The PDK used here is ASAP7 with modified .lib files: the timing, capacitance and power values were changed, while the .lef, .gds and wire RC files are unchanged. All results below are for the modified .lib, and differ from what the original PDK gives.

<file path="src/rtl/vga_timing_pkg.sv">
// 640x480@60 timing constants and the move-speed encoding shared by the
// VGA sync generator and its tick divider.
package vga_timing_pkg;

  localparam int COUNT_W = 10;

  localparam logic [COUNT_W-1:0] H_VISIBLE_DEF    = 10'd640;
  localparam logic [COUNT_W-1:0] H_SYNC_START_DEF = 10'd656;
  localparam logic [COUNT_W-1:0] H_SYNC_END_DEF   = 10'd752;
  localparam logic [COUNT_W-1:0] H_MAX_DEF        = 10'd799;
  localparam logic [COUNT_W-1:0] V_VISIBLE_DEF    = 10'd480;
  localparam logic [COUNT_W-1:0] V_SYNC_START_DEF = 10'd490;
  localparam logic [COUNT_W-1:0] V_SYNC_END_DEF   = 10'd492;
  localparam logic [COUNT_W-1:0] V_MAX_DEF        = 10'd524;

  typedef enum logic [1:0] {
    SPEED_8 = 2'd0,
    SPEED_4 = 2'd1,
    SPEED_2 = 2'd2,
    SPEED_1 = 2'd3
  } speed_sel_e;

  // Frames per move for each speed setting.
  function automatic logic [3:0] speed_divisor(input speed_sel_e sel);
    logic [3:0] div;
    case (sel)
      SPEED_8: div = 4'd8;
      SPEED_4: div = 4'd4;
      SPEED_2: div = 4'd2;
      SPEED_1: div = 4'd1;
      default: div = 4'd8;
    endcase
    return div;
  endfunction

endpackage

</file>
<file path="src/rtl/vga_sync_gen_if.sv">
// Count inputs and video/strobe outputs of the VGA sync generator.
interface vga_sync_gen_if;
  import vga_timing_pkg::*;

  logic [COUNT_W-1:0] h_count;
  logic [COUNT_W-1:0] v_count;
  logic [1:0]         speed_sel;
  logic               hsync;
  logic               vsync;
  logic               display_en;
  logic [COUNT_W-1:0] pixel_x;
  logic [COUNT_W-1:0] pixel_y;
  logic               frame_tick;
  logic               move_tick;
  logic               range_err;

  modport master (
    output h_count, v_count, speed_sel,
    input  hsync, vsync, display_en, pixel_x, pixel_y,
    input  frame_tick, move_tick, range_err
  );

  modport slave (
    input  h_count, v_count, speed_sel,
    output hsync, vsync, display_en, pixel_x, pixel_y,
    output frame_tick, move_tick, range_err
  );
endinterface

</file>
<file path="src/rtl/tick_divider.sv">
// Counts frame events and emits a move strobe every N frames, N chosen by
// speed_sel at each frame event.
module tick_divider
  import vga_timing_pkg::*;
(
  input  logic       clk,
  input  logic       rst_n,
  input  logic       frame_event,
  input  speed_sel_e speed_sel,
  output logic       move_tick
);

  logic [2:0] count_reg;
  logic       move_tick_reg;
  logic [3:0] last_idx;

  assign last_idx = speed_divisor(speed_sel) - 4'd1;

  // Using >= rather than == lets a speed-up take effect on the very next frame.
  always_ff @(posedge clk or negedge rst_n) begin
    if (!rst_n) begin
      count_reg     <= 3'd0;
      move_tick_reg <= 1'b0;
    end else begin
      move_tick_reg <= 1'b0;
      if (frame_event) begin
        if ({1'b0, count_reg} >= last_idx) begin
          move_tick_reg <= 1'b1;
          count_reg     <= 3'd0;
        end else begin
          count_reg <= count_reg + 3'd1;
        end
      end
    end
  end

  assign move_tick = move_tick_reg;

endmodule

</file>
<file path="src/rtl/vga_sync_gen.sv">
// Registered VGA sync/display-enable decode from free-running h/v counts,
// plus frame-start and game-move strobes.
module vga_sync_gen
  import vga_timing_pkg::*;
#(
  parameter logic [COUNT_W-1:0] H_VISIBLE    = H_VISIBLE_DEF,
  parameter logic [COUNT_W-1:0] H_SYNC_START = H_SYNC_START_DEF,
  parameter logic [COUNT_W-1:0] H_SYNC_END   = H_SYNC_END_DEF,
  parameter logic [COUNT_W-1:0] H_MAX        = H_MAX_DEF,
  parameter logic [COUNT_W-1:0] V_VISIBLE    = V_VISIBLE_DEF,
  parameter logic [COUNT_W-1:0] V_SYNC_START = V_SYNC_START_DEF,
  parameter logic [COUNT_W-1:0] V_SYNC_END   = V_SYNC_END_DEF,
  parameter logic [COUNT_W-1:0] V_MAX        = V_MAX_DEF,
  parameter logic               SYNC_POL     = 1'b0
) (
  input logic           clk,
  input logic           rst_n,
  vga_sync_gen_if.slave vid
);

  logic [COUNT_W-1:0] h;
  logic [COUNT_W-1:0] v;
  logic               range_bad;
  logic               h_sync_act;
  logic               v_sync_act;
  logic               visible;
  logic               at_origin;
  logic               frame_event;
  logic [COUNT_W-1:0] pixel_x_next;
  logic [COUNT_W-1:0] pixel_y_next;

  logic               hsync_reg;
  logic               vsync_reg;
  logic               display_en_reg;
  logic [COUNT_W-1:0] pixel_x_reg;
  logic [COUNT_W-1:0] pixel_y_reg;
  logic               frame_tick_reg;
  logic               range_err_reg;
  logic               prev_origin_reg;

  assign h = vid.h_count;
  assign v = vid.v_count;

  always_comb begin
    range_bad   = (h > H_MAX) || (v > V_MAX);
    h_sync_act  = !range_bad && (h >= H_SYNC_START) && (h < H_SYNC_END);
    v_sync_act  = !range_bad && (v >= V_SYNC_START) && (v < V_SYNC_END);
    visible     = !range_bad && (h < H_VISIBLE) && (v < V_VISIBLE);
    at_origin   = (h == '0) && (v == '0);
    // Edge-detect so a count held at (0,0) yields a single pulse.
    frame_event = at_origin && !prev_origin_reg;
  end

  genvar gi;
  generate
    for (gi = 0; gi < COUNT_W; gi++) begin : g_pix
      assign pixel_x_next[gi] = h[gi] & visible;
      assign pixel_y_next[gi] = v[gi] & visible;
    end
  endgenerate

  always_ff @(posedge clk or negedge rst_n) begin
    if (!rst_n) begin
      hsync_reg       <= ~SYNC_POL;
      vsync_reg       <= ~SYNC_POL;
      display_en_reg  <= 1'b0;
      pixel_x_reg     <= '0;
      pixel_y_reg     <= '0;
      frame_tick_reg  <= 1'b0;
      range_err_reg   <= 1'b0;
      // Starting "at origin" keeps release-from-reset from looking like a frame start.
      prev_origin_reg <= 1'b1;
    end else begin
      hsync_reg       <= h_sync_act ? SYNC_POL : ~SYNC_POL;
      vsync_reg       <= v_sync_act ? SYNC_POL : ~SYNC_POL;
      display_en_reg  <= visible;
      pixel_x_reg     <= pixel_x_next;
      pixel_y_reg     <= pixel_y_next;
      frame_tick_reg  <= frame_event;
      range_err_reg   <= range_err_reg | range_bad;
      prev_origin_reg <= at_origin;
    end
  end

  tick_divider u_tick_divider (
    .clk         (clk),
    .rst_n       (rst_n),
    .frame_event (frame_event),
    .speed_sel   (speed_sel_e'(vid.speed_sel)),
    .move_tick   (vid.move_tick)
  );

  assign vid.hsync      = hsync_reg;
  assign vid.vsync      = vsync_reg;
  assign vid.display_en = display_en_reg;
  assign vid.pixel_x    = pixel_x_reg;
  assign vid.pixel_y    = pixel_y_reg;
  assign vid.frame_tick = frame_tick_reg;
  assign vid.range_err  = range_err_reg;

endmodule

</file>
<file path="src/flat_wrapper.sv">
// flat-port wrapper written by rule: the top's interface ports become plain ports
module vga_sync_gen_flat import vga_timing_pkg::*;
#(
  parameter logic [COUNT_W-1:0] H_VISIBLE    = H_VISIBLE_DEF,
  parameter logic [COUNT_W-1:0] H_SYNC_START = H_SYNC_START_DEF,
  parameter logic [COUNT_W-1:0] H_SYNC_END   = H_SYNC_END_DEF,
  parameter logic [COUNT_W-1:0] H_MAX        = H_MAX_DEF,
  parameter logic [COUNT_W-1:0] V_VISIBLE    = V_VISIBLE_DEF,
  parameter logic [COUNT_W-1:0] V_SYNC_START = V_SYNC_START_DEF,
  parameter logic [COUNT_W-1:0] V_SYNC_END   = V_SYNC_END_DEF,
  parameter logic [COUNT_W-1:0] V_MAX        = V_MAX_DEF,
  parameter logic               SYNC_POL     = 1'b0
)
  (clk, rst_n, vid_h_count, vid_v_count, vid_speed_sel, vid_hsync, vid_vsync, vid_display_en, vid_pixel_x, vid_pixel_y, vid_frame_tick, vid_move_tick, vid_range_err);
  vga_sync_gen_if vid_i ();
  input logic clk;
  input logic rst_n;
  input wire logic [$bits(vid_i.h_count)-1:0] vid_h_count;
  input wire logic [$bits(vid_i.v_count)-1:0] vid_v_count;
  input wire logic [$bits(vid_i.speed_sel)-1:0] vid_speed_sel;
  output wire logic [$bits(vid_i.hsync)-1:0] vid_hsync;
  output wire logic [$bits(vid_i.vsync)-1:0] vid_vsync;
  output wire logic [$bits(vid_i.display_en)-1:0] vid_display_en;
  output wire logic [$bits(vid_i.pixel_x)-1:0] vid_pixel_x;
  output wire logic [$bits(vid_i.pixel_y)-1:0] vid_pixel_y;
  output wire logic [$bits(vid_i.frame_tick)-1:0] vid_frame_tick;
  output wire logic [$bits(vid_i.move_tick)-1:0] vid_move_tick;
  output wire logic [$bits(vid_i.range_err)-1:0] vid_range_err;
  assign vid_i.h_count = vid_h_count;
  assign vid_i.v_count = vid_v_count;
  assign vid_i.speed_sel = vid_speed_sel;
  assign vid_hsync = vid_i.hsync;
  assign vid_vsync = vid_i.vsync;
  assign vid_display_en = vid_i.display_en;
  assign vid_pixel_x = vid_i.pixel_x;
  assign vid_pixel_y = vid_i.pixel_y;
  assign vid_frame_tick = vid_i.frame_tick;
  assign vid_move_tick = vid_i.move_tick;
  assign vid_range_err = vid_i.range_err;
  vga_sync_gen #(.H_VISIBLE(H_VISIBLE), .H_SYNC_START(H_SYNC_START), .H_SYNC_END(H_SYNC_END), .H_MAX(H_MAX), .V_VISIBLE(V_VISIBLE), .V_SYNC_START(V_SYNC_START), .V_SYNC_END(V_SYNC_END), .V_MAX(V_MAX), .SYNC_POL(SYNC_POL)) u_core (.clk(clk), .rst_n(rst_n), .vid(vid_i));
endmodule
</file>
<file path="config.mk">
export PLATFORM = asap7
export DESIGN_NAME = vga_sync_gen_flat
export DESIGN_NICKNAME = d
export VERILOG_FILES = /design/src/rtl/vga_timing_pkg.sv /design/src/rtl/vga_sync_gen_if.sv /design/src/rtl/tick_divider.sv /design/src/rtl/vga_sync_gen.sv /design/src/flat_wrapper.sv
export SDC_FILE = /design/constraint.sdc
export NUM_CORES = 1
export LEC_CHECK = 0
export BC_NLDM_LIB_FILES = /design/modified/asap7sc7p5t_AO_RVT_FF_nldm_211120.lib /design/modified/asap7sc7p5t_INVBUF_RVT_FF_nldm_220122.lib /design/modified/asap7sc7p5t_OA_RVT_FF_nldm_211120.lib /design/modified/asap7sc7p5t_SIMPLE_RVT_FF_nldm_211120.lib /design/modified/asap7sc7p5t_SEQ_RVT_FF_nldm_220123.lib
export BUFFER_PORTS_ARGS = -buffer_cell BUFx2_ASAP7_75t_R
export CORE_AREA = 1 1 7.4 7.6
export CORNER = BC
export CTS_BUF_LIST = BUFx4_ASAP7_75t_R
export DETAILED_ROUTE_END_ITERATION = 16
export DIE_AREA = 0 0 8.4 8.6
export GPL_TIMING_DRIVEN = 0
export MAX_ROUTING_LAYER = M5
export PLACE_DENSITY_LB_ADDON = 0.15
export REMOVE_ABC_BUFFERS = 1
export SKIP_LAST_GASP = 1
export SYNTH_ARGS = -nofsm -noshare
export SYNTH_HDL_FRONTEND = slang
export SYNTH_SLANG_ARGS = --single-unit
</file>
<file path="constraint.sdc">
# times in ps, capacitances in fF
create_clock -name clk -period 315 [get_ports clk]
set_input_delay 31.5 -clock clk [delete_from_list [all_inputs] [get_ports clk]]
set_output_delay 31.5 -clock clk [all_outputs]
set_load 1 [all_outputs]
</file>
<file path="asap7_excerpts/config.mk">
# Excerpt of asap7/config.mk
# A value set with ?= is a default, which the design's own settings replace.
export DONT_USE_CELLS          = *x1p*_ASAP7* *xp*_ASAP7*
export DONT_USE_CELLS          += SDF* ICG*
export MIN_ROUTING_LAYER       ?= M2
export MIN_CLK_ROUTING_LAYER   ?= M4
export MAX_ROUTING_LAYER       ?= M7
</file>
<file path="asap7_excerpts/tech.lef">
# Excerpt of asap7/lef/asap7_tech_1x_201209.lef
LAYER M1
  TYPE ROUTING ;
  DIRECTION VERTICAL ;
  PITCH 0.036 ;
  WIDTH 0.018 ;
END M1
LAYER M2
  TYPE ROUTING ;
  DIRECTION HORIZONTAL ;
  WIDTH 0.018 ;
  PITCH 0.045 0.036 ;
END M2
LAYER M3
  TYPE ROUTING ;
  DIRECTION VERTICAL ;
  PITCH 0.036 ;
  WIDTH 0.018 ;
END M3
LAYER M4
  TYPE ROUTING ;
  DIRECTION HORIZONTAL ;
  PITCH 0.048 ;
  WIDTH 0.024 ;
END M4
LAYER M5
  TYPE ROUTING ;
  DIRECTION VERTICAL ;
  PITCH 0.048 ;
  WIDTH 0.024 ;
END M5
LAYER M6
  TYPE ROUTING ;
  DIRECTION HORIZONTAL ;
  PITCH 0.064 ;
  WIDTH 0.032 ;
END M6
LAYER M7
  TYPE ROUTING ;
  DIRECTION VERTICAL ;
  PITCH 0.064 ;
  WIDTH 0.032 ;
  TYPE ROUTING ;
  DIRECTION VERTICAL ;
END M7
# Excerpt of asap7/lef/asap7sc7p5t_28_R_1x_220121a.lef
SITE asap7sc7p5t
  CLASS CORE ;
  SIZE 0.054 BY 0.270 ;
END asap7sc7p5t
</file>
<file path="asap7_excerpts/setRC.tcl">
# Excerpt of asap7/setRC.tcl
# kohm/um and fF/um, for estimates until the routed wires are extracted.
set_layer_rc -layer M2 -resistance 4.62311E-02 -capacitance 1.84542E-01
set_layer_rc -layer M3 -resistance 3.63251E-02 -capacitance 1.53955E-01
set_layer_rc -layer M4 -resistance 2.03083E-02 -capacitance 1.89434E-01
set_layer_rc -layer M5 -resistance 1.93005E-02 -capacitance 1.71593E-01
set_layer_rc -layer M6 -resistance 1.18619E-02 -capacitance 1.76146E-01
set_layer_rc -layer M7 -resistance 1.25311E-02 -capacitance 1.47030E-01
set_wire_rc -signal -resistance 3.23151E-02 -capacitance 1.73323E-01
set_wire_rc -clock -resistance 5.13971E-02 -capacitance 1.44549E-01
</file>
<file path="asap7_excerpts/modified/cells.lib">
/* modified .lib (not the original values) */
/* Excerpt of the modified library that the flow read. Cells: for some kinds of gate, the type with
   the most instances after synthesis of run 1. It also covers part of the worst setup path after
   synthesis of run 1. Some of that path's arcs have their delay table, with only the index points
   near the path's slews and loads. Where several tables fit an arc's edges, the slowest sets its
   delay; tables that set no delay on this path are left out. Further tables are examples, with
   their first few index points only. All files have the units and conditions of the first. Other
   cells, attributes and tables are omitted. */
/* /design/modified/asap7sc7p5t_AO_RVT_FF_nldm_211120.lib (modified) */
library (asap7sc7p5t_AO_RVT_FF_nldm_211120) {
  delay_model : table_lookup;
  capacitive_load_unit (1,ff);
  leakage_power_unit : "1pW";
  time_unit : "1ps";
  voltage_unit : "1V";
  nom_voltage : 0.77;
  lu_table_template (delay_template_7x7_x1) {
    variable_1 : input_net_transition;
    variable_2 : total_output_net_capacitance;
  }
  cell (AO21x1_ASAP7_75t_R) {
    area : 0.08748;
    leakage_power () {
      value : 180.433;
    }
    pin (Y) {
      direction : output;
      function : "(A1 * A2) + (B)";
      timing () {
        related_pin : "A1";
        timing_sense : positive_unate;
        timing_type : combinational;
        cell_rise (delay_template_7x7_x1) {
          index_1 ("5, 10, 20");
          index_2 ("0.72, 1.44, 2.88");
          values ( \
            "11.8133, 13.9926, 17.896", \
            "12.6544, 14.8373, 18.7356", \
            "14.0471, 16.2699, 20.2096" \
          );
        }
      }
    }
    pin (A1) {
      direction : input;
      capacitance : 0.74401;
    }
    pin (A2) {
      direction : input;
      capacitance : 0.761008;
    }
    pin (B) {
      direction : input;
      capacitance : 0.761356;
    }
  }
}
/* /design/modified/asap7sc7p5t_INVBUF_RVT_FF_nldm_220122.lib (modified) */
library (asap7sc7p5t_INVBUF_RVT_FF_nldm_211120) {
  lu_table_template (delay_template_7x7_x1) {
    variable_1 : input_net_transition;
    variable_2 : total_output_net_capacitance;
  }
  power_lut_template (power_template_7x7_x1) {
    variable_1 : input_transition_time;
    variable_2 : total_output_net_capacitance;
  }
  cell (BUFx2_ASAP7_75t_R) {
    area : 0.0729;
    leakage_power () {
      value : 126.119;
    }
    pin (Y) {
      direction : output;
      function : "A";
      timing () {
        related_pin : "A";
        timing_sense : positive_unate;
        timing_type : combinational;
        cell_rise (delay_template_7x7_x1) {
          index_1 ("5, 10, 20");
          index_2 ("1.44, 2.88");
          values ( \
            "12.833, 15.1458", \
            "14.375, 16.6819", \
            "17.1077, 19.4002" \
          );
        }
      }
    }
    pin (A) {
      direction : input;
      capacitance : 0.640517;
    }
  }
  cell (INVx1_ASAP7_75t_R) {
    area : 0.04374;
    leakage_power () {
      value : 43.0534;
    }
    pin (Y) {
      direction : output;
      function : "!A";
      timing () {
        related_pin : "A";
        timing_sense : negative_unate;
        timing_type : combinational;
        cell_rise (delay_template_7x7_x1) {
          index_1 ("5, 10");
          index_2 ("0.72, 1.44, 2.88");
          values ( \
            "4.68473, 6.46604, 9.95413", \
            "6.01789, 7.98289, 11.4553" \
          );
        }
      }
      internal_power () {
        related_pin : "A";
        rise_power (power_template_7x7_x1) {
          index_1 ("5, 10");
          index_2 ("0.72, 1.44, 2.88");
          values ( \
            "0.149869, 0.154352, 0.158029", \
            "0.144299, 0.146996, 0.149726" \
          );
        }
      }
    }
    pin (A) {
      direction : input;
      capacitance : 0.834134;
    }
  }
}
/* /design/modified/asap7sc7p5t_OA_RVT_FF_nldm_211120.lib (modified) */
library (asap7sc7p5t_OA_RVT_FF_nldm_211120) {
  lu_table_template (delay_template_7x7_x1) {
    variable_1 : input_net_transition;
    variable_2 : total_output_net_capacitance;
  }
  cell (OA22x2_ASAP7_75t_R) {
    area : 0.1458;
    leakage_power () {
      value : 168.42;
    }
    pin (Y) {
      direction : output;
      function : "(A1 * B1) + (A1 * B2) + (A2 * B1) + (A2 * B2)";
      timing () {
        related_pin : "B1";
        timing_sense : positive_unate;
        timing_type : combinational;
        when : "(A1 * A2 * !B2)";
        cell_fall (delay_template_7x7_x1) {
          index_1 ("10, 20, 40");
          index_2 ("1.44, 2.88");
          values ( \
            "22.6252, 25.4686", \
            "25.2859, 28.1051", \
            "29.7817, 32.6755" \
          );
        }
      }
    }
    pin (A1) {
      direction : input;
      capacitance : 0.671895;
    }
    pin (A2) {
      direction : input;
      capacitance : 0.71455;
    }
    pin (B1) {
      direction : input;
      capacitance : 0.619523;
    }
    pin (B2) {
      direction : input;
      capacitance : 0.680027;
    }
  }
  cell (OAI22x1_ASAP7_75t_R) {
    area : 0.1458;
    pin (Y) {
      direction : output;
      function : "(!A1 * !A2) + (!B1 * !B2)";
      timing () {
        related_pin : "B2";
        timing_sense : negative_unate;
        timing_type : combinational;
        when : "(A1 * A2 * !B1)";
        cell_rise (delay_template_7x7_x1) {
          index_1 ("10, 20, 40");
          index_2 ("0.72, 1.44, 2.88");
          values ( \
            "11.9417, 14.0735, 18.312", \
            "15.1226, 17.6078, 21.8447", \
            "19.5959, 22.7948, 28.2761" \
          );
        }
      }
    }
    pin (A1) {
      direction : input;
      capacitance : 1.3174;
    }
    pin (A2) {
      direction : input;
      capacitance : 1.46871;
    }
    pin (B1) {
      direction : input;
      capacitance : 1.21483;
    }
    pin (B2) {
      direction : input;
      capacitance : 1.37419;
    }
  }
}
/* /design/modified/asap7sc7p5t_SIMPLE_RVT_FF_nldm_211120.lib (modified) */
library (asap7sc7p5t_SIMPLE_RVT_FF_nldm_250407) {
  lu_table_template (delay_template_7x7) {
    variable_1 : input_net_transition;
    variable_2 : total_output_net_capacitance;
  }
  power_lut_template (power_template_7x7) {
    variable_1 : input_transition_time;
    variable_2 : total_output_net_capacitance;
  }
  cell (AND2x2_ASAP7_75t_R) {
    area : 0.08748;
    cell_leakage_power : 161.759;
    leakage_power () {
      value : 161.759;
    }
    pin (Y) {
      direction : output;
      function : "(A * B)";
      timing () {
        related_pin : "A";
        timing_sense : positive_unate;
        timing_type : combinational;
        cell_rise (delay_template_7x7) {
          index_1 ("5, 10");
          index_2 ("1.44, 2.88, 5.76");
          values ( \
            "16.1258, 18.887, 23.6501", \
            "17.2021, 19.9607, 24.7176" \
          );
        }
      }
      internal_power () {
        related_pin : "B";
        rise_power (power_template_7x7) {
          index_1 ("5, 10");
          index_2 ("1.44, 2.88, 5.76");
          values ( \
            "0.646771, 0.668369, 0.689157", \
            "0.636991, 0.65587, 0.678761" \
          );
        }
      }
    }
    pin (A) {
      direction : input;
      capacitance : 0.752151;
    }
    pin (B) {
      direction : input;
      capacitance : 0.767425;
    }
  }
  cell (NAND2x1_ASAP7_75t_R) {
    area : 0.08748;
    cell_leakage_power : 81.7855;
    leakage_power () {
      value : 81.7855;
    }
    pin (Y) {
      direction : output;
      function : "(!A) + (!B)";
      timing () {
        related_pin : "A";
        timing_sense : negative_unate;
        timing_type : combinational;
        cell_rise (delay_template_7x7) {
          index_1 ("5, 10, 20");
          index_2 ("0.72, 1.44, 2.88");
          values ( \
            "8.37534, 10.5378, 14.7412", \
            "10.1455, 12.3209, 16.5529", \
            "13.2778, 15.8662, 20.2651" \
          );
        }
      }
    }
    pin (A) {
      direction : input;
      capacitance : 1.29478;
    }
    pin (B) {
      direction : input;
      capacitance : 1.29666;
    }
  }
  cell (NOR2x1_ASAP7_75t_R) {
    area : 0.08748;
    cell_leakage_power : 96.7918;
    leakage_power () {
      value : 96.7918;
    }
    pin (Y) {
      direction : output;
      function : "(!A * !B)";
      timing () {
        related_pin : "A";
        timing_sense : negative_unate;
        timing_type : combinational;
        cell_rise (delay_template_7x7) {
          index_1 ("5, 10");
          index_2 ("0.72, 1.44");
          values ( \
            "6.58985, 8.42458", \
            "7.77353, 9.66682" \
          );
        }
      }
    }
    pin (A) {
      direction : input;
      capacitance : 1.49253;
    }
    pin (B) {
      direction : input;
      capacitance : 1.51274;
    }
  }
  cell (OR2x2_ASAP7_75t_R) {
    area : 0.08748;
    pin (Y) {
      direction : output;
      function : "(A) + (B)";
      timing () {
        related_pin : "B";
        timing_sense : positive_unate;
        timing_type : combinational;
        cell_fall (delay_template_7x7) {
          index_1 ("40, 80");
          index_2 ("1.44, 2.88");
          values ( \
            "29.1592, 32.065", \
            "36.4793, 39.5311" \
          );
        }
      }
    }
    pin (A) {
      direction : input;
      capacitance : 0.884143;
    }
    pin (B) {
      direction : input;
      capacitance : 0.880945;
    }
  }
  cell (OR4x1_ASAP7_75t_R) {
    area : 0.10206;
    cell_leakage_power : 104.484;
    leakage_power () {
      value : 104.484;
    }
    pin (Y) {
      direction : output;
      function : "(A) + (B) + (C) + (D)";
    }
    pin (A) {
      direction : input;
      capacitance : 1.01167;
    }
    pin (B) {
      direction : input;
      capacitance : 0.945013;
    }
    pin (C) {
      direction : input;
      capacitance : 0.942994;
    }
    pin (D) {
      direction : input;
      capacitance : 0.970882;
    }
  }
  cell (OR5x1_ASAP7_75t_R) {
    area : 0.11664;
    pin (Y) {
      direction : output;
      function : "(A) + (B) + (C) + (D) + (E)";
      timing () {
        related_pin : "E";
        timing_sense : positive_unate;
        timing_type : combinational;
        cell_fall (delay_template_7x7) {
          index_1 ("5, 10");
          index_2 ("0.72, 1.44, 2.88");
          values ( \
            "36.2345, 39.8859, 45.8102", \
            "37.1955, 40.8378, 46.7746" \
          );
        }
      }
    }
    pin (A) {
      direction : input;
      capacitance : 0.873704;
    }
    pin (B) {
      direction : input;
      capacitance : 0.804616;
    }
    pin (C) {
      direction : input;
      capacitance : 0.80153;
    }
    pin (D) {
      direction : input;
      capacitance : 0.802155;
    }
    pin (E) {
      direction : input;
      capacitance : 0.864939;
    }
  }
  cell (TIEHIx1_ASAP7_75t_R) {
    area : 0.04374;
    cell_leakage_power : 1.90266;
    leakage_power () {
      value : 1.90266;
    }
    pin (H) {
      direction : output;
      function : "1";
    }
  }
}
/* /design/modified/asap7sc7p5t_SEQ_RVT_FF_nldm_220123.lib (modified) */
library (asap7sc7p5t_SEQ_RVT_FF_nldm_220123) {
  lu_table_template (delay_template_7x7) {
    variable_1 : input_net_transition;
    variable_2 : total_output_net_capacitance;
  }
  power_lut_template (passive_power_template_7x1) {
    variable_1 : input_transition_time;
  }
  cell (DFFASRHQNx1_ASAP7_75t_R) {
    area : 0.37908;
    leakage_power () {
      value : 356.555;
    }
    pin (QN) {
      direction : output;
      function : "IQN";
      timing () {
        related_pin : "CLK";
        timing_sense : non_unate;
        timing_type : rising_edge;
        cell_fall (delay_template_7x7) {
          index_1 ("5, 10, 20");
          index_2 ("1.44, 2.88, 5.76, 11.52");
          values ( \
            "60.6611, 70.1349, 84.5848, 107.889", \
            "62.9668, 72.4417, 86.8873, 110.19", \
            "67.1608, 76.6487, 91.095, 114.394" \
          );
        }
      }
    }
    pin (CLK) {
      direction : input;
      capacitance : 0.739633;
      internal_power () {
        when : "(!D * !RESETN * !SETN * !QN)";
        rise_power (passive_power_template_7x1) {
          index_1 ("5, 10, 20");
          values ( \
            "0.217425, 0.214279, 0.211232" \
          );
        }
      }
    }
    pin (D) {
      direction : input;
      capacitance : 0.916441;
    }
    pin (RESETN) {
      direction : input;
      capacitance : 1.18028;
    }
    pin (SETN) {
      direction : input;
      capacitance : 1.71176;
    }
    ff (IQN,IQNN) {
      clear : "!SETN";
      clocked_on : "CLK";
      next_state : "!D";
      preset : "!RESETN";
    }
  }
}
</file>
(results with the modified .lib)
# --- The excerpt's cells in the synthesized netlist of run 1 ---
synth_cell_usage:
  columns: ["cell_type", "n", "total_area_um2"]
  rows:
  - ["INVx1", 34, 1.487]
  - ["DFFASRHQNx1", 29, 10.993]
  - ["AND2x2", 19, 1.662]
  - ["OR4x1", 6, 0.612]
  - ["BUFx2", 5, 0.364]
  - ["AO21x1", 4, 0.350]
  - ["NAND2x1", 4, 0.350]
  - ["OR5x1", 3, 0.350]
  - ["OR2x2", 3, 0.262]
  - ["OA22x2", 2, 0.292]
  - ["OAI22x1", 2, 0.292]
  - ["NOR2x1", 2, 0.175]
  - ["TIEHIx1", 1, 0.044]
  - ["types not in the excerpt (10)", 19, 2.158]
  - ["all cells", 133, 19.391]

# --- Slew, load and delay along the worst setup path after synthesis of run 1 ---
# OpenSTA, ideal clock, no wires.
synth_path_start:
  kind: "reg2reg"
  launch_clk_at_ps: 0.0
synth_path_arcs:
  columns: ["cell_type", "arc", "edges", "input_transition_ps", "fanout", "load_fF", "cell_delay_ps", "out_arrival_ps"]
  rows:
  - ["DFFASRHQNx1", "CLK->QN", "rise->fall", 0.0, 6, 5.44, 80.7, 80.7]
  - ["OR2x2", "B->Y", "fall->fall", 58.5, 1, 0.86, 31.3, 112.0]
  - ["OR5x1", "E->Y", "fall->fall", 9.6, 1, 0.62, 36.6, 148.6]
  - ["OA22x2", "B1->Y", "fall->fall", 12.6, 1, 1.36, 23.2, 171.8]
  - ["OAI22x1", "B2->Y", "fall->rise", 10.0, 1, 0.92, 12.5, 184.3]
synth_capture:
  arrival_ps: 184.3
  required_time_ps: 291.4
  path_slack_ps: 107.1

(results with the modified .lib)
==> results of run 1 <==
timing repair:
action / in CTS / in global routing
hold endpoints to repair: 18 / 3
resized for setup: 0 / 0
hold buffers: 12 / 3
power by group through the flow:
stage                     sequential [mW]  clock [mW]  combinational [mW]
after floorplan                    0.0668           0              0.0218
after global placement             0.0669           0              0.0404
after detailed placement           0.0670           0              0.0408
after CTS                          0.0653      0.0971              0.0433
after global routing               0.0654       0.101              0.0460
final                              0.0652      0.0952              0.0437
metrics by stage:
| step | setup WS, ps | instance area, um2 |
|---|---|---|
| after floorplan | 95.2 | 20.3 |
| after global placement | 89.4 | 25.2 |
| after detailed placement | 88.9 | 25.2 |
| after CTS | 85.5 | 26.8 |
| after global routing | 82.5 | 27.0 |
| final | 84.1 | 27.0 |
cells by family after synthesis:
kind of cell | after synthesis
AO/OA/AOI/OAI | 16
buffers and inverters | 39
flip-flops | 29
other | 2
AND/OR/NAND/NOR | 47
cell usage in the layout, fill, tap and decap left out:
cell / synthesis / routed
NOR2x1: 2 / 2
NAND2x1: 4 / 4
OR3x1: 4 / 4
BUFx4: 0 / 6
DFFASRHQNx1: 29 / 29
OA21x2: 2 / 2
OR2x2: 3 / 3
OR5x1: 3 / 3
AOI21x1: 3 / 3
AND3x1: 3 / 3
TIELOx1: 1 / 1
INVx1: 34 / 34
TIEHIx1: 1 / 29
OR4x1: 6 / 6
BUFx2: 5 / 63
NOR3x2: 1 / 1
AND2x2: 19 / 19
OA22x2: 2 / 2
OA31x2: 1 / 1
AND4x1: 1 / 1
OR3x2: 1 / 1
AO21x1: 4 / 4
OAI22x1: 2 / 2
INVx3: 0 / 2
OA211x2: 2 / 2
final cells by class:
class	instances	area (um2)	area share (%)
Clock buffer	6	0.612	2.27
Timing Repair Buffer	63	4.59	17.0
Tap cell	48	1.40	5.18
Inverter	34	1.49	5.51
Sequential cell	29	11.0	40.7
Multi-Input combinational cell	63	6.46	23.9
Tie cell	30	1.31	4.86
Clock inverter	2	0.146	0.540
worst min path at each step:
stage / depth (start not counted) / slack [ps] / endpoint / start
3_5_place_dp: 2 / 45 / u_core.vid.pixel_x[2] / vid_h_count[2]
6_report: 2 / 1 / u_core.vid.pixel_x[7] / vid_h_count[7]
2_1_floorplan: 0 / -7 / u_core.prev_origin_reg / rst_n
4_1_cts: 2 / 0.1 / u_core.vid.pixel_y[4] / vid_v_count[4]
3_3_place_gp: 2 / 45 / u_core.vid.pixel_x[1] / vid_h_count[1]
5_1_grt: 2 / 0.02 / u_core.vid.pixel_x[7] / vid_h_count[7]
synth_stat cells:
library cell,number
DFFASRHQNx1,29
AND2x2,19
TIELOx1,1
AOI21x1,3
OA31x2,1
OR5x1,3
OR3x1,4
OA211x2,2
OR2x2,3
NOR3x2,1
INVx1,34
OR4x1,6
OR3x2,1
BUFx2,5
NOR2x1,2
AND4x1,1
AND3x1,3
OA21x2,2
NAND2x1,4
OAI22x1,2
TIEHIx1,1
AO21x1,4
OA22x2,2
metal layers:
layer	global-route usage [%]	vias to the layer above
M1	-	567
M2	11.4	719
M3	12.3	85
M4	3.43	41
M5	3.91	0
M6	-	0
M7	-	-
worst register-to-register path, stage by stage, from the launching register on:
cell and delay [ps]:
DFFASRHQNx1 101, OR2x2 33, OR5x1 38, OA22x2 24, OAI22x1 14
==> impl_metrics.ini, run 1 <==
[outcome]
status = finished, final reports clean

[clock_network]
cts_tree = done
post-cts-setup-buffer-count = 0
path_clk_slew_ps = 18
clk_latency_ps = 42
ctsRootBufferMaster = BUFx4
clock_path_buffers = 2
numCtsBuffers = 5
cts_sinks = 29
cts_htree_levels = 2

[power]
cellPowerDensity_mw_per_mm2 = 7560
power.share.sequential_pct = 32.0
power.total_mw = 0.204
vdd_ir_drop_max_mv = 1.61
comb_power_share_pct = 21.4
power.net_switching_mw = 0.0935
p_leak_nw = 20.3
power.internal_mw = 0.111
p_sw_share_pct = 45.8
clockPowerShare_pct = 46.6

[critical_path]
worstPathMaxFanout = 7
critPathBufInv = 0
crit_path_end_kind = flip-flop
crit_end = u_core.u_tick_divider.count_reg[2]
cp_num_cells = 4
path_cells = OR2x2 -> OR5x1 -> OA22x2 -> OAI22x1
arrival_ps = 252
startpoint = u_core.u_tick_divider.count_reg[1]
worstPathRequired_ps = 336
r2r-end = u_core.u_tick_divider.count_reg[2]
cp_top_family = flip-flops
r2r_cells = 4
crit_type = flip-flop to flip-flop
r2r_slack_ps = 84
critPathMaxStageDelay_ps = 101
worst_setup_path_start_kind = flip-flop
reg2reg_from = u_core.u_tick_divider.count_reg[1]
cp_slowest_cell = DFFASRHQNx1

[routing]
via_per_inst = 5.13
drcViolationCount = 0
wirelength_um = 349
dr_total_vias = 1412
dr.max_layer_used = M5
m3WireLength_um = 172
dr.pass1.iters = 2
dr_wl_m4_um = 40
ant_nets = 0
wl_m2_um = 109
wl_per_cell_um = 1.27
drt_iter0_drc = 5

[logic_synthesis]
synth_seq_cells = 29
synth_area_per_cell_um2 = 0.146
netlist_area_um2 = 19.4
synth-simple-area-share_pct = 23.3
synth-compound-area-share_pct = 10.0
synth_area_leader_cell = DFFASRHQNx1
synth_xor_area_share_pct = 0
synth.distinct_cells = 23
synth_comb_area_leader = simple AND/OR/NAND/NOR gates
synth_fa_ha_area_share_pct = 0
netlist.area_leader.share_pct = 56.7
synthTopCellsByArea = DFFASRHQNx1, AND2x2, INVx1
syn_inst = 133
seq_area_frac_synth_pct = 56.7
ys_warn_count = 1

[timing]
drv_slew = 0
hold_viol = 0
fmax_mhz = 4330
finalSetupViolations = 0
min_period_ps = 231
fin_crit_sh_pct = 73.3
whs_ps = 1.00
max-slew-margin-rel_pct = 57.0
tightest_slew_ps = 138
rsz0062_at_grt = no
finalClockSkew_ps = 2.07
fin_setup_tns_ps = 0

[floorplanning]
core_region_area_um2 = 41.3
dieArea_um2 = 72.2
dieHeight_um = 8.60
rows = 24
io_pins = 50
die_w_um = 8.40
start_util_pct = 47.0

[global_routing]
overflow = 0
track_usage_pct = 8.18
grt_first_pass_wirelength_um = 563
grt_max_degree = 30
grt_pass1_vias = 1328

[final_layout]
num-fill-cells = 236
utilization_pct = 65.4
diodes = 0
largest_reg_flops = 10
drive_above_1_share_pct = 44.9
nNetsFinal = 250
area_delta_synth_final_pct = 39.3
fin_cells = 275

[placed_design]
place_inst = 252
io_buffers = 48
routabilityCongestion = 0.530
dp_hpwl_um = 272

[job]
maxCapViolCount = 0

[hold_path]
hold_path.class = input port to flip-flop
Power figures use the tool's default switching activity.
==> run 2, diff against run 1 <==
--- a/config.mk
+++ b/config.mk
@@ -7,11 +7,11 @@
 export LEC_CHECK = 0
 export BC_NLDM_LIB_FILES = /design/modified/asap7sc7p5t_AO_RVT_FF_nldm_211120.lib /design/modified/asap7sc7p5t_INVBUF_RVT_FF_nldm_220122.lib /design/modified/asap7sc7p5t_OA_RVT_FF_nldm_211120.lib /design/modified/asap7sc7p5t_SIMPLE_RVT_FF_nldm_211120.lib /design/modified/asap7sc7p5t_SEQ_RVT_FF_nldm_220123.lib
 export BUFFER_PORTS_ARGS = -buffer_cell BUFx2_ASAP7_75t_R
-export CORE_AREA = 1 1 7.4 7.6
+export CORE_AREA = 1 1 7.5 7.7
 export CORNER = BC
 export CTS_BUF_LIST = BUFx4_ASAP7_75t_R
 export DETAILED_ROUTE_END_ITERATION = 16
-export DIE_AREA = 0 0 8.4 8.6
+export DIE_AREA = 0 0 8.5 8.7
 export GPL_TIMING_DRIVEN = 0
 export MAX_ROUTING_LAYER = M5
 export PLACE_DENSITY_LB_ADDON = 0.15
==> constraint.sdc (replaced) <==
# times in ps, capacitances in fF
create_clock -name clk -period 205 [get_ports clk]
set_input_delay 20.5 -clock clk [delete_from_list [all_inputs] [get_ports clk]]
set_output_delay 20.5 -clock clk [all_outputs]
set_load 1 [all_outputs]
(results with the modified .lib)
==> run 2 against run 1 <==
Die area grew 2.4%. Combinational power grew 67%. Total power grew 57%. Worst hold slack lost 0.35 ps. Highest routed layer unchanged.
==> impl_metrics.ini, run 2 (synthesis results as in run 1) <==
[outcome]
status = finished, final reports clean

[routing]
dr_total_vias = 1540
drcViolationCount = 0
drt_iter0_drc = 25
wl_per_cell_um = 1.33
dr.pass1.iters = 3
wirelength_um = 394
ant_nets = 0
via_per_inst = 5.20

[power]
clockPowerShare_pct = 45.9
power.share.sequential_pct = 31.3
cellPowerDensity_mw_per_mm2 = 11200
vdd_ir_drop_max_mv = 3.25
comb_power_share_pct = 22.8
p_sw_share_pct = 45.8
power.internal_mw = 0.173
p_leak_nw = 22.0
power.net_switching_mw = 0.147
power.total_mw = 0.320

[clock_network]
clock_path_buffers = 2
ctsRootBufferMaster = BUFx4
cts_sinks = 29
clk_latency_ps = 42
cts-resized-gates = 0
path_clk_slew_ps = 19
cts_htree_levels = 2
cts_tree = done
numCtsBuffers = 5

[critical_path]
worstPathMaxFanout = 2
worst_setup_path_start_kind = flip-flop
arrival_ps = 216
path_cells = OR2x2 -> OR5x1 -> OA22x2 -> OAI22x1
crit_type = flip-flop to flip-flop
cp_slowest_cell = DFFASRHQNx1
r2r_cells = 4
worstPathRequired_ps = 229
crit_path_end_kind = flip-flop
critPathMaxStageDelay_ps = 72

[global_routing]
overflow = 0
grt_pass1_vias = 1525
grt_max_degree = 27
track_usage_pct = 9.05
grt_first_pass_wirelength_um = 638

[timing]
fmax_mhz = 5220
finalClockSkew_ps = 2.21
finalSetupViolations = 0
max-slew-margin-rel_pct = 60.0
min_period_ps = 192
tightest_slew_ps = 128
fin_crit_sh_pct = 93.4
fin_ws_ps = 13.5
hold_viol = 0
rsz0062_at_grt = no
drv_slew = 0

[final_layout]
most-common-layout-cells = BUFx2, INVx1, DFFASRHQNx1, TIEHIx1, AND2x2
drive_above_1_share_pct = 49.6
layout_commonest_cell = BUFx2
diodes = 0
fin_cells = 296
largest_reg_flops = 10
nNetsFinal = 271
area_delta_synth_final_pct = 47.4
utilization_pct = 68.6

[hold_path]
hold_path.class = input port to flip-flop
whs_path_depth = 3

[floorplanning]
core_region_area_um2 = 41.6
io_pins = 50
die_w_um = 8.50
dieHeight_um = 8.70
start_util_pct = 46.6
dieArea_um2 = 74.0
rows = 24

[placed_design]
io_buffers = 48
dp_hpwl_um = 274
routabilityCongestion = 0.523
place_ws_ps = -20.5
place_inst = 252

[job]
maxCapViolCount = 0
==> run 2: worst paths after layout <==
check / startpoint / to / slack, ps
worst max-delay path: u_core.u_tick_divider.count_reg[0] / u_core.u_tick_divider.count_reg[2] / 13
worst min-delay path: vid_v_count[5] / u_core.vid.pixel_y[5] / 0.6
worst max register to register: u_core.u_tick_divider.count_reg[0] / u_core.u_tick_divider.count_reg[2] / 13
worst min register to register: u_core.vid.range_err / u_core.vid.range_err / 74
max in group asynchronous: rst_n / u_core.vid.hsync / 129
min in group asynchronous: rst_n / u_core.u_tick_divider.count_reg[2] / 6
==> run 2: timing repair <==
item	CTS	global route
hold buffers	31	2
endpoints found under the setup margin	1	0
endpoints found under the hold margin	48	2
setup buffers	3	0
==> run 2: worst max-delay path: cells and delay by family, from the launching register on <==
kind | cells | cell delay (ps)
DFF | 1 | 72
and+or+nand+nor | 2 | 64
AOI/OAI and AO/OA | 2 | 37
==> run 2: metal layers <==
metal | up-vias | wire length [um] | GRT usage, %
M3 | 82 | 202 | 14.7
M6 | 0 | 0 | -
M4 | 30 | 34 | 3.26
M5 | 0 | 29 | 3.65
M1 | 609 | - | -
M2 | 819 | 128 | 12.3
M7 | - | 0 | -
==> run 2: cell type report <==
type | count | area (um2)
Fill cell | 228 | 13.1
Sequential cell | 29 | 11.0
Clock inverter | 2 | 0.146
Inverter | 34 | 1.49
Clock buffer | 6 | 0.612
Tie cell | 30 | 1.31
Timing Repair Buffer | 84 | 6.17
Multi-Input combinational cell | 63 | 6.46
Tap cell | 48 | 1.40
==> run 2: power by group through the flow <==
stage	Clock [mW]	Combinational [mW]	Sequential, mW
detailed placement	0	0.0628	0.103
global placement	0	0.0620	0.103
finish	0.147	0.0729	0.100
floorplan	0	0.0334	0.103
CTS	0.149	0.0722	0.100
global route	0.154	0.0769	0.100
==> run 2: stage by stage <==
stage          hold WS (ps)  setup TNS, ps  cell area (um2)
2_1_floorplan         -18.2          -14.8             20.3
3_3_place_gp           34.1          -20.1             25.2
3_5_place_dp           34.2          -20.5             25.2
4_1_cts              0.0856              0             28.4
5_1_grt              0.0488              0             28.6
6_report              0.648              0             28.6
==> run 3, diff against run 2 <==
--- a/config.mk
+++ b/config.mk
@@ -7,11 +7,13 @@
 export LEC_CHECK = 0
 export BC_NLDM_LIB_FILES = /design/modified/asap7sc7p5t_AO_RVT_FF_nldm_211120.lib /design/modified/asap7sc7p5t_INVBUF_RVT_FF_nldm_220122.lib /design/modified/asap7sc7p5t_OA_RVT_FF_nldm_211120.lib /design/modified/asap7sc7p5t_SIMPLE_RVT_FF_nldm_211120.lib /design/modified/asap7sc7p5t_SEQ_RVT_FF_nldm_220123.lib
 export BUFFER_PORTS_ARGS = -buffer_cell BUFx2_ASAP7_75t_R
-export CORE_AREA = 1 1 7.5 7.7
+export CELL_PAD_IN_SITES_DETAIL_PLACEMENT = 0
+export CELL_PAD_IN_SITES_GLOBAL_PLACEMENT = 1
+export CORE_AREA = 1 1 8.4 8.6
 export CORNER = BC
 export CTS_BUF_LIST = BUFx4_ASAP7_75t_R
 export DETAILED_ROUTE_END_ITERATION = 16
-export DIE_AREA = 0 0 8.5 8.7
+export DIE_AREA = 0 0 9.4 9.6
 export GPL_TIMING_DRIVEN = 0
 export MAX_ROUTING_LAYER = M5
 export PLACE_DENSITY_LB_ADDON = 0.15
(results with the modified .lib)
==> run 3 against run 2 <==
Fmax fell by 0.13%. Non-clock buffer count is 2 higher. Clock skew hardly changed. Sequential share of layout area is 0.43 points lower. Combinational power rose by 0.7%. Largest power group unchanged. Cell count increased by 2.7%. Wire length fell by 3.3%. Total power rose by 0.60%. Clock power about the same. Register-to-register slack about the same. Sequential cell count did not move.
==> impl_metrics.ini, run 3 (synthesis results as in run 1) <==
[outcome]
status = finished, final reports clean

[global_routing]
grt_first_pass_wirelength_um = 638
overflow = 0
grt_max_degree = 30
track_usage_pct = 7.28
grt_pass1_vias = 1536

[floorplanning]
dieHeight_um = 9.60
die_w_um = 9.40
core_region_area_um2 = 53.5
dieArea_um2 = 90.2
io_pins = 50
start_util_pct = 36.2
rows = 27

[timing]
hold_viol = 0
fmax_mhz = 5210
finalSetupViolations = 0
drv_slew = 0
tightest_slew_ps = 130
fin_crit_sh_pct = 93.6
fin_setup_tns_ps = 0
rsz0062_at_grt = no
max-slew-margin-rel_pct = 59.2
fin_ws_ps = 13.2
min_period_ps = 192
finalClockSkew_ps = 2.23

[critical_path]
reg2reg_from = u_core.u_tick_divider.count_reg[0]
crit_path_end_kind = flip-flop
worst_setup_path_start_kind = flip-flop
worstPathMaxFanout = 2
startpoint = u_core.u_tick_divider.count_reg[0]
arrival_ps = 214
r2r_cells = 4
crit_type = flip-flop to flip-flop
crit_end = u_core.u_tick_divider.count_reg[2]
worstPathRequired_ps = 227
r2r-end = u_core.u_tick_divider.count_reg[2]
r2r_slack_ps = 13

[placed_design]
io_buffers = 48
routabilityCongestion = 0.564
dp_hpwl_um = 279
place_ws_ps = -21.6

[power]
cellPowerDensity_mw_per_mm2 = 11100
power.internal_mw = 0.174
p_sw_share_pct = 46.0
p_leak_nw = 22.1
vdd_ir_drop_max_mv = 3.44
clockPowerShare_pct = 46.1
comb_power_share_pct = 22.8
power.net_switching_mw = 0.148
power.share.sequential_pct = 31.1

[hold_path]
min_from = vid_v_count[4]
whs_path_depth = 3
hold_path.class = input port to flip-flop

[final_layout]
nNetsFinal = 273
layout_commonest_cell = BUFx2
most-common-layout-cells = BUFx2, INVx1, DFFASRHQNx1, TIEHIx1, AND2x2
area_delta_synth_final_pct = 49.0
diodes = 0
largest_reg_flops = 10
drive_above_1_share_pct = 50.0
utilization_pct = 54.0

[clock_network]
path_clk_slew_ps = 18
cts-resized-gates = 0
cts_tree = done
cts_htree_levels = 2
clock_path_buffers = 2
numCtsBuffers = 5
clk_latency_ps = 42
ctsRootBufferMaster = BUFx4
cts_sinks = 29

[routing]
m3WireLength_um = 183
dr.pass1.iters = 2
dr_wl_m4_um = 37
drt_iter0_drc = 20
wl_m2_um = 133
via_per_inst = 4.96
ant_nets = 0
drcViolationCount = 0
dr_total_vias = 1508
wirelength_um = 381
wl_per_cell_um = 1.25

[job]
maxCapViolCount = 0
## run 3: changes by cell type in the layout (fill, tap and decap cells not counted), sizes merged
| cell | delta |
|---|---|
| BUF | +2 |
## run 3: worst min path at each step
| stage | end | slack (ps) |
|---|---|---|
| 2_1_floorplan | u_core.prev_origin_reg | -18 |
| 3_3_place_gp | u_core.vid.pixel_x[3] | 34 |
| 3_5_place_dp | u_core.vid.pixel_x[2] | 34 |
| 4_1_cts | u_core.vid.pixel_y[6] | 0.1 |
| 5_1_grt | u_core.vid.pixel_y[4] | 0.3 |
| 6_report | u_core.vid.pixel_y[4] | 0.9 |
## run 3: metrics by stage
stage               hold WS [ps]  cells  instance area [um2]  power (mW)
global route               0.253    304                 28.9       0.335
global placement            34.3    258                 25.3       0.165
CTS                        0.113    302                 28.8       0.324
finish                     0.947    304                 28.9       0.322
detailed placement          34.3    258                 25.3       0.166
floorplan                  -18.2    156                 20.3       0.136
## run 3: layout make-up
| class | instances | area (um2) |
|---|---|---|
| tie cells | 30 | 1.31 |
| repair buffers | 86 | 6.31 |
| clock buffers | 6 | 0.612 |
| clock inverters | 2 | 0.146 |
| inverters | 34 | 1.49 |
| multi-input cells | 63 | 6.46 |
| fillers | 309 | 24.6 |
| well taps | 54 | 1.57 |
| flip-flops and latches | 29 | 11.0 |
## run 3: critical path, cell delays in order, from the launching register on
cell	delay, ps
DFFASRHQNx1	71
OR2x2	27
OR5x1	37
OA22x2	23
OAI22x1	13
## run 3: per-layer routing
layer / part of all wire, % / GRT usage (%) / vias to the layer above
M7: 0 / - / -
M6: 0 / - / 0
M5: 6.8 / 2.78 / 0
M4: 9.7 / 2.97 / 31
M2: 35 / 10.5 / 785
M3: 48 / 11.2 / 79
M1: - / - / 613
## run 3: repair_timing
action | in CTS | in global routing
endpoints found under the hold margin | 48 | 2
setup endpoints to repair | 2 | 0
hold buffers | 33 | 2
setup buffers | 3 | 0
## run 3: power by group through the flow
stage | logic (mW) | clock network (mW) | registers [mW]
2_1_floorplan | 0.0334 | 0 | 0.103
3_3_place_gp | 0.0627 | 0 | 0.103
3_5_place_dp | 0.0629 | 0 | 0.103
4_1_cts | 0.0730 | 0.151 | 0.100
5_1_grt | 0.0777 | 0.157 | 0.100
6_report | 0.0734 | 0.148 | 0.100
